--- config.mk ---
export PLATFORM = asap7
export DESIGN_NAME = boa_csr_arbiter_flat
export DESIGN_NICKNAME = d
export VERILOG_FILES = /design/src/rtl/boa_csr_arbiter_if.sv /design/src/rtl/boa_csr_arbiter.sv /design/src/flat_wrapper.sv
export SDC_FILE = /design/constraint.sdc
export NUM_CORES = 1
export LEC_CHECK = 0
export ABC_AREA = 0
export BUFFER_PORTS_ARGS = -buffer_cell BUFx2_ASAP7_75t_R
export CAP_MARGIN = 10
export CORE_MARGIN = 2
export CORE_UTILIZATION = 50
export CORNER = BC
export CTS_CLUSTER_DIAMETER = 10
export CTS_CLUSTER_SIZE = 30
export DETAILED_ROUTE_END_ITERATION = 7
export PLACE_DENSITY = 0.81
export SETUP_SLACK_MARGIN = 15.0
export SYNTH_ARGS = -nofsm -noshare
export SYNTH_HDL_FRONTEND = slang
export SYNTH_SLANG_ARGS = --single-unit
--- constraint.sdc ---
# times in ps, capacitances in fF
create_clock -name clk -period 505 [get_ports clk]
set_input_delay 75.75 -clock clk [delete_from_list [all_inputs] [get_ports clk]]
set_output_delay 75.75 -clock clk [all_outputs]
set_load 2 [all_outputs]
--- src/rtl/boa_csr_arbiter_if.sv ---
// boa_csr_bus: zero-latency CSR access bus between an access master and the CSR file.
interface boa_csr_bus;
    logic        we;
    logic [11:0] addr;
    logic [31:0] wdata;
    logic        exists;
    logic        rdonly;
    logic [1:0]  priv;
    logic [31:0] rdata;
    modport CPU    (output we, addr, wdata, input exists, rdonly, priv, rdata);
    modport master (output we, addr, wdata, input exists, rdonly, priv, rdata);
    modport slave  (input we, addr, wdata, output exists, rdonly, priv, rdata);
endinterface

--- src/rtl/boa_csr_arbiter.sv ---
// boa_csr_arbiter: two-requester CSR arbiter sequencing read, optional read-modify-write, and ack.
// Define BOA_CSR_ARB_RR_EN for round-robin arbitration; otherwise requester 0 has fixed priority.
module boa_csr_arbiter (
    input  logic             clk,
    input  logic             rst_n,
    input  logic [1:0]       req_i,
    input  logic [1:0][11:0] addr_i,
    input  logic [1:0][1:0]  wmode_i,
    input  logic [1:0][31:0] wmask_i,
    input  logic [1:0][1:0]  priv_i,
    output logic [1:0]       ack_o,
    output logic [31:0]      rdata_o,
    output logic             err_o,
    boa_csr_bus.CPU          csr
);
    typedef enum logic [1:0] {IDLE, READ, WRITE, DONE} state_e;
    state_e      state_q;
    logic        gnt_d, gnt_q, we_q, err_q, is_write, fault;
    logic [1:0]  wmode_q, priv_q, ack_q;
    logic [11:0] addr_q;
    logic [31:0] wmask_q, wdata_q, rdata_q, wdata_d;
`ifdef BOA_CSR_ARB_RR_EN
    logic        last_q;
    assign gnt_d = &req_i ? ~last_q : req_i[1];
`else
    assign gnt_d = ~req_i[0];
`endif
    // set/clear with an empty mask degrade to a plain read
    assign is_write = wmode_q == 2'b01 || (wmode_q[1] && |wmask_q);
    assign fault    = !csr.exists || priv_q < csr.priv || (is_write && csr.rdonly);
    assign wdata_d  = wmode_q == 2'b01 ? wmask_q : wmode_q[0] ? csr.rdata & ~wmask_q : csr.rdata | wmask_q;
    assign csr.we    = we_q;
    assign csr.addr  = addr_q;
    assign csr.wdata = wdata_q;
    assign ack_o     = ack_q;
    assign rdata_o   = rdata_q;
    assign err_o     = err_q;
    always_ff @(posedge clk) begin
        if (!rst_n) begin
            state_q <= IDLE;
            gnt_q   <= 1'b0;
            we_q    <= 1'b0;
            err_q   <= 1'b0;
            ack_q   <= 2'b00;
            wmode_q <= 2'b00;
            priv_q  <= 2'b00;
            addr_q  <= 12'h000;
            wmask_q <= 32'h0;
            wdata_q <= 32'h0;
            rdata_q <= 32'h0;
`ifdef BOA_CSR_ARB_RR_EN
            last_q  <= 1'b1;
`endif
        end else begin
            case (state_q)
                IDLE: if (|req_i) begin
                    gnt_q   <= gnt_d;
                    addr_q  <= addr_i[gnt_d];
                    wmode_q <= wmode_i[gnt_d];
                    wmask_q <= wmask_i[gnt_d];
                    priv_q  <= priv_i[gnt_d];
                    state_q <= READ;
`ifdef BOA_CSR_ARB_RR_EN
                    last_q  <= gnt_d;
`endif
                end
                READ: begin
                    rdata_q <= csr.rdata;
                    err_q   <= fault;
                    if (is_write && !fault) begin
                        we_q    <= 1'b1;
                        wdata_q <= wdata_d;
                        state_q <= WRITE;
                    end else begin
                        ack_q   <= {gnt_q, ~gnt_q};
                        state_q <= DONE;
                    end
                end
                WRITE: begin
                    we_q    <= 1'b0;
                    ack_q   <= {gnt_q, ~gnt_q};
                    state_q <= DONE;
                end
                DONE: begin
                    ack_q   <= 2'b00;
                    state_q <= IDLE;
                end
            endcase
        end
    end
endmodule

--- src/flat_wrapper.sv ---
// flat-port wrapper written by rule: the top's interface ports become plain ports
module boa_csr_arbiter_flat 
  (clk, rst_n, req_i, addr_i, wmode_i, wmask_i, priv_i, ack_o, rdata_o, err_o, csr_we, csr_addr, csr_wdata, csr_exists, csr_rdonly, csr_priv, csr_rdata);
  boa_csr_bus csr_i ();
  input  logic clk;
  input  logic rst_n;
  input  logic [1:0] req_i;
  input  logic [1:0][11:0] addr_i;
  input  logic [1:0][1:0] wmode_i;
  input  logic [1:0][31:0] wmask_i;
  input  logic [1:0][1:0] priv_i;
  output logic [1:0] ack_o;
  output logic [31:0] rdata_o;
  output logic err_o;
  output wire logic [$bits(csr_i.we)-1:0] csr_we;
  output wire logic [$bits(csr_i.addr)-1:0] csr_addr;
  output wire logic [$bits(csr_i.wdata)-1:0] csr_wdata;
  input wire logic [$bits(csr_i.exists)-1:0] csr_exists;
  input wire logic [$bits(csr_i.rdonly)-1:0] csr_rdonly;
  input wire logic [$bits(csr_i.priv)-1:0] csr_priv;
  input wire logic [$bits(csr_i.rdata)-1:0] csr_rdata;
  assign csr_we = csr_i.we;
  assign csr_addr = csr_i.addr;
  assign csr_wdata = csr_i.wdata;
  assign csr_i.exists = csr_exists;
  assign csr_i.rdonly = csr_rdonly;
  assign csr_i.priv = csr_priv;
  assign csr_i.rdata = csr_rdata;
  boa_csr_arbiter u_core (.clk(clk), .rst_n(rst_n), .req_i(req_i), .addr_i(addr_i), .wmode_i(wmode_i), .wmask_i(wmask_i), .priv_i(priv_i), .ack_o(ack_o), .rdata_o(rdata_o), .err_o(err_o), .csr(csr_i));
endmodule
# == Word-level counts from Yosys, hierarchy flattened ==
# Cells that the tools add are included.
# totals
inputBits,136
register_bits,119
output_inout_bits,80
elab_cells,59
# op_classes
eq_ne,7
n_bitwise,5
n_mux,17
n_reduce_logical,17
n_lt_le_gt_ge,2
# ops
operator,n
two-way mux 32 bit,4
bitwise AND 32 bit,1
NOT 32 bit,1
bitwise OR 32 bit,1
OR reduction 32 bit,1
two-way mux 12 bit,2
two-way mux 2 bit,6
case mux 2 bit (4 select lines),1
AND reduction 2 bit,4
case mux 2 bit (3 select lines),1
"equality test 2 x 1 -> 1 bit, second input constant",2
"equality test 2 bit, second input constant",2
"!= test 2 x 1 -> 1 bit, second input constant",2
logical AND 1 bit,3
logical OR 1 bit,3
nonzero test 3 bit,1
logical NOT 1 bit,2
logical NOT 2 bit,1
"< comparator 1 x 2 -> 1 bit, second input constant",1
< comparator 2 bit,1
two-way mux 1 bit,2
"!= test 2 bit, second input constant",1
NOT 1 bit,2
case mux 1 bit (2 select lines),1
other kinds (2),2

# == Depth between registers and ports, before layout ==
# logic_depth
ltp_word,9
mapped_depth,8
depth_no_buf,6

# == Worst setup path after synthesis ==
# OpenSTA, ideal clock, no wires.
# synth_path
path_type,input to register
from,input csr_priv[1]
to,register u_core.wdata_q[16] (netlist: u_core.csr.wdata[16])
slack_ps,284.4
arrival_time_ps,210.5
path_stages,8
t_required_ps,494.9
path_cell_list,AO21x1 AO21x1 AOI211x1 AND3x1 BUFx6f BUFx12f NAND2x1 OA211x2
# synth_via
elab_chain_cells,6
# synth_lines
item,line_no,text
start: declaration,flat_wrapper.sv:20,input wire logic [$bits(csr_i.priv)-1:0] csr_priv;
< comparator 2 bit,boa_csr_arbiter.sv:30,assign fault = !csr.exists || priv_q < csr.priv || (is_write && csr.rdonly);
logical OR 1 bit (2 in series),boa_csr_arbiter.sv:30,
logical NOT 1 bit,boa_csr_arbiter.sv:70,if (is_write && !fault) begin
logical AND 1 bit,boa_csr_arbiter.sv:70,
AND reduction 2 bit (no line),-,
end signal: assignment,boa_csr_arbiter.sv:72,wdata_q <= wdata_d;
end: declaration,boa_csr_arbiter.sv:21,"logic [31:0] wmask_q, wdata_q, rdata_q, wdata_d;"
# No other way between the ends.
# A chain may end at the register's enable or synchronous reset.

# == Worst setup path in the final report ==
# layout_path
from,register u_core.state_q[0]
to,register u_core.wdata_q[30] (netlist: u_core.csr.wdata[30])
# layout_via
elab_chain_cells,2
# layout_lines
item,line_no,text
start: declaration,boa_csr_arbiter.sv:17,state_e state_q;
start signal: assignment,boa_csr_arbiter.sv:40,state_q <= IDLE;
start signal: assignment,boa_csr_arbiter.sv:62,state_q <= READ;
start signal: assignment,boa_csr_arbiter.sv:73,state_q <= WRITE;
equality test 2 x 1 -> 1 bit,boa_csr_arbiter.sv:55,case (state_q)
AND reduction 2 bit (no line),-,
# No other way between the ends.

==> Flow_metrics.wiki <==
{| class="wikitable"
! Metric !! Value
|-
| Crit share post-route || 67.4%
|-
| Post-Syn Area || 89.4 um2
|-
| Maximum number of buffers from clock root to sink || 2
|-
| Number of ports placed on the die boundary || 216
|-
| Setup repair after global routing missed its margin || no
|-
| M3 wire length || 923 um
|-
| Gates resized, CTS repair || 0
|-
| Fin. Hold Viols || 0
|-
| Overall via count from detail_route || 7,018
|-
| Detailed-route vias per instance || between 6 and 7
|-
| Clock period minus final worst setup slack || 340 ps
|-
| Clk Tree Root Cell || BUFx4_ASAP7_75t_R
|-
| Overall die height || between 15 and 20 um
|-
| 1st-pass router iterations || 4
|-
| Buffers on Ports || around 220
|-
| WL per Instance || 2.25 um
|-
| Launch point of the worst path || u_core.state_q[0]
|-
| Number of post-CTS setup repair buffers || 0
|-
| Hold path startpoint || u_core.gnt_q
|-
| Die ar. || 302 um2
|-
| Synthesis Warnings || 1
|-
| Leftover overflow at the end of global routing || 0
|-
| Setup Skew || 3.35 ps
|-
| Crit path max fanout || 38
|-
| # placed instances || slightly below 1,000
|-
| Pwr per Cell Area || 10,300 nW/um2
|-
| Effective utilization at floorplan || 51.9%
|-
| Ant. Diodes || 0
|-
| Syn_nets || 857
|-
| Synth area leader || DFFHQNx1_ASAP7_75t_R
|-
| Sum of routed wire segments on M2 || 814 um
|-
| Data arrival at the endpoint of the critical path || 391 ps
|-
| Antenna viol nets, final || 0
|-
| Type of the setup path with the least slack || flip-flop to flip-flop
|-
| Die W || 17.4 um
|-
| Clk pin slew, worst setup/hold paths || 11 ps
|-
| Vias in the first global route || between 6,000 and 7,000
|-
| Total number of placement rows || 48
|-
| Top layer reached by signal wires || M5
|-
| Leakage || 70.5 nW
|-
| Post-Layout Cell Count || 1,012
|-
| Data required time of the worst path || approximately 560 ps
|-
| Final routed DRC violation total || 0
|-
| Critical Path End Type || flip-flop
|-
| Final-layout setup total negative slack || 0 ps
|-
| Clock tree from TritonCTS || built
|-
| DR WL M4 || 339 um
|-
| Total chip power || approximately 1.1 mW
|-
| Share of cells above drive strength 1 || 50.0%
|-
| Nature of the critical path startpoint || flip-flop
|-
| Core area || 172 um2
|-
| Depth of the CTS H-tree || 4
|-
| Final Max Tran Viols || between 50 and 60
|-
| Fraction of post-synthesis cell area in the top cell type by area || between 30% and 40%
|-
| Relative area change from synthesis to final layout || 22.1%
|-
| Num CTS Buffers || 17
|-
| Top cells by area, synth || DFFHQNx1_ASAP7_75t_R, OA211x2_ASAP7_75t_R, NAND2x1_ASAP7_75t_R
|-
| Worst min path class || flip-flop to flip-flop
|-
| Final-stage net count || a little over 1,000
|-
| Violations in the final reports || max-slew violations
|-
| Unique cell type count in the Yosys netlist || 24
|-
| Initial drt markers || 122
|-
| Peak VDD IR || around 3100 uV
|-
| Total of hold buffers inserted after clock tree synthesis || 0
|-
| Flip-flop and latch count after synthesis || 119
|-
| Slew of the pin with the lowest slew margin || 340 ps
|-
| Skew-Pair Late Insertion Delay || 61 ps
|-
| Number of sinks handled by clock tree synthesis || 119
|-
| Maximum number of pins on one net before global-route repair || approximately 120
|-
| Max Freq || 2.94 GHz
|-
| Mean cell area of the mapped netlist || 0.124 um2
|-
| Run status || finished with violations
|-
| Post-DP HPWL || between 1500 and 2000 um
|-
| Cells after synthesis || 721
|-
| Total wire length after detailed routing || 2280 um
|-
| Global-route wire length before repair || 3420 um
|-
| Core Util, Final || between 60% and 70%
|-
| Final weighted congestion in routability-driven placement || 0.574
|-
| Overall routing resource usage || 8.94%
|-
| Count of maximum capacitance violations || 0
|-
| Sequential cell area fraction in the yosys report || 38.8%
|-
| Relative slew margins || -6.31%
|-
| Number of endpoints failing setup at the final stage || 0
|-
| Critical register-to-register path startpoint || u_core.state_q[0]
|}
routing by layer:
| layer | vias to the layer above | GRT usage (%) |
|---|---|---|
| M6 | 0 | 0 |
| M7 | - | 0 |
| M1 | 2781 | - |
| M2 | 3597 | 18.2 |
| M5 | 0 | 5.13 |
| M4 | 145 | 5.98 |
| M3 | 495 | 15.1 |
cell type report:
| cell class | count | area (um2) |
|---|---|---|
| sequential | 119 | 34.7 |
| multi-input combinational | 426 | 44.8 |
| clock buffer | 23 | 4.74 |
| clock inverter | 9 | 0.714 |
| timing repair buffer | 220 | 16.1 |
| tap | 96 | 2.80 |
| inverter | 119 | 5.21 |
| fill | 898 | 63.1 |
flip-flops by register name (all words and copies together) (netlist names), 2 cells and up:
register	count
u_core.csr.wdata	32
u_core.ack_o	2
u_core.priv_q	2
u_core.state_q	2
u_core.wmode_q	2
u_core.csr.addr	12
u_core.wmask_q	32
u_core.rdata_o	32
power breakdown:
part	internal, mW	switching [mW]
logic	0.149	0.111
registers	0.404	0.0282
clock network	0.272	0.159
layout by cell type (no fill, tap or decap), types with 31 or more instances in the layout:
| cell type | netlist | layout |
|---|---|---|
| OR3x1_ASAP7_75t_R | 34 | 34 |
| AO21x1_ASAP7_75t_R | 53 | 53 |
| XNOR2x2_ASAP7_75t_R | 31 | 31 |
| NAND2x1_ASAP7_75t_R | 85 | 85 |
| DFFHQNx1_ASAP7_75t_R | 119 | 119 |
| BUFx2_ASAP7_75t_R | 51 | 217 |
| AND2x2_ASAP7_75t_R | 53 | 53 |
| AO22x1_ASAP7_75t_R | 31 | 31 |
| OA211x2_ASAP7_75t_R | 115 | 115 |
| INVx1_ASAP7_75t_R | 119 | 119 |
cell usage after synthesis:
| master | n |
|---|---|
| BUFx3_ASAP7_75t_R | 3 |
| AO21x1_ASAP7_75t_R | 53 |
| INVx1_ASAP7_75t_R | 119 |
| BUFx2_ASAP7_75t_R | 51 |
| AND3x1_ASAP7_75t_R | 2 |
| OR3x1_ASAP7_75t_R | 34 |
| AND4x1_ASAP7_75t_R | 8 |
| NOR2x1_ASAP7_75t_R | 1 |
| NAND2x1_ASAP7_75t_R | 85 |
| AO22x1_ASAP7_75t_R | 31 |
| OR5x1_ASAP7_75t_R | 1 |
| AND2x2_ASAP7_75t_R | 53 |
| AO32x1_ASAP7_75t_R | 2 |
| OR4x1_ASAP7_75t_R | 1 |
| OAI21x1_ASAP7_75t_R | 1 |
| AO31x2_ASAP7_75t_R | 1 |
| BUFx6f_ASAP7_75t_R | 1 |
| AOI21x1_ASAP7_75t_R | 1 |
| XNOR2x2_ASAP7_75t_R | 31 |
| BUFx12f_ASAP7_75t_R | 2 |
| OA21x2_ASAP7_75t_R | 5 |
| OA211x2_ASAP7_75t_R | 115 |
| DFFHQNx1_ASAP7_75t_R | 119 |
| AOI211x1_ASAP7_75t_R | 1 |
stage by stage:
stage	worst slack [ps]	instance area [um2]	hold WS, ps
floorplan	284	89.4	40.6
global placement	159	104	41.7
detailed placement	160	104	43.2
CTS	168	109	43.2
global route	152	109	44.3
finish	165	109	42.9
cells by family after synthesis:
kind of cell	after synthesis	synth area share, %
xor+xnor	31	5.56
buf+inv	176	11.0
flops	119	38.8
compound gates	210	26.3
simple gates	185	18.3
path summary, 6_finish.rpt:
check,endpoint,slack (ps),cells after the start
max,u_core.csr.wdata[30],165,6
max reg2reg,u_core.csr.wdata[30],165,6
min,u_core.ack_o[0],43,1
min reg2reg,u_core.ack_o[0],43,1
worst max-delay path: stages, from the launching register on:
cell and delay [ps]:
DFFHQNx1_ASAP7_75t_R 34, BUFx3_ASAP7_75t_R 37, INVx1_ASAP7_75t_R 25, AND2x2_ASAP7_75t_R 54, AND3x2_ASAP7_75t_R 74, BUFx3_ASAP7_75t_R 45
OA211x2_ASAP7_75t_R 32
No activity file was read; power rests on OpenSTA's default activity.
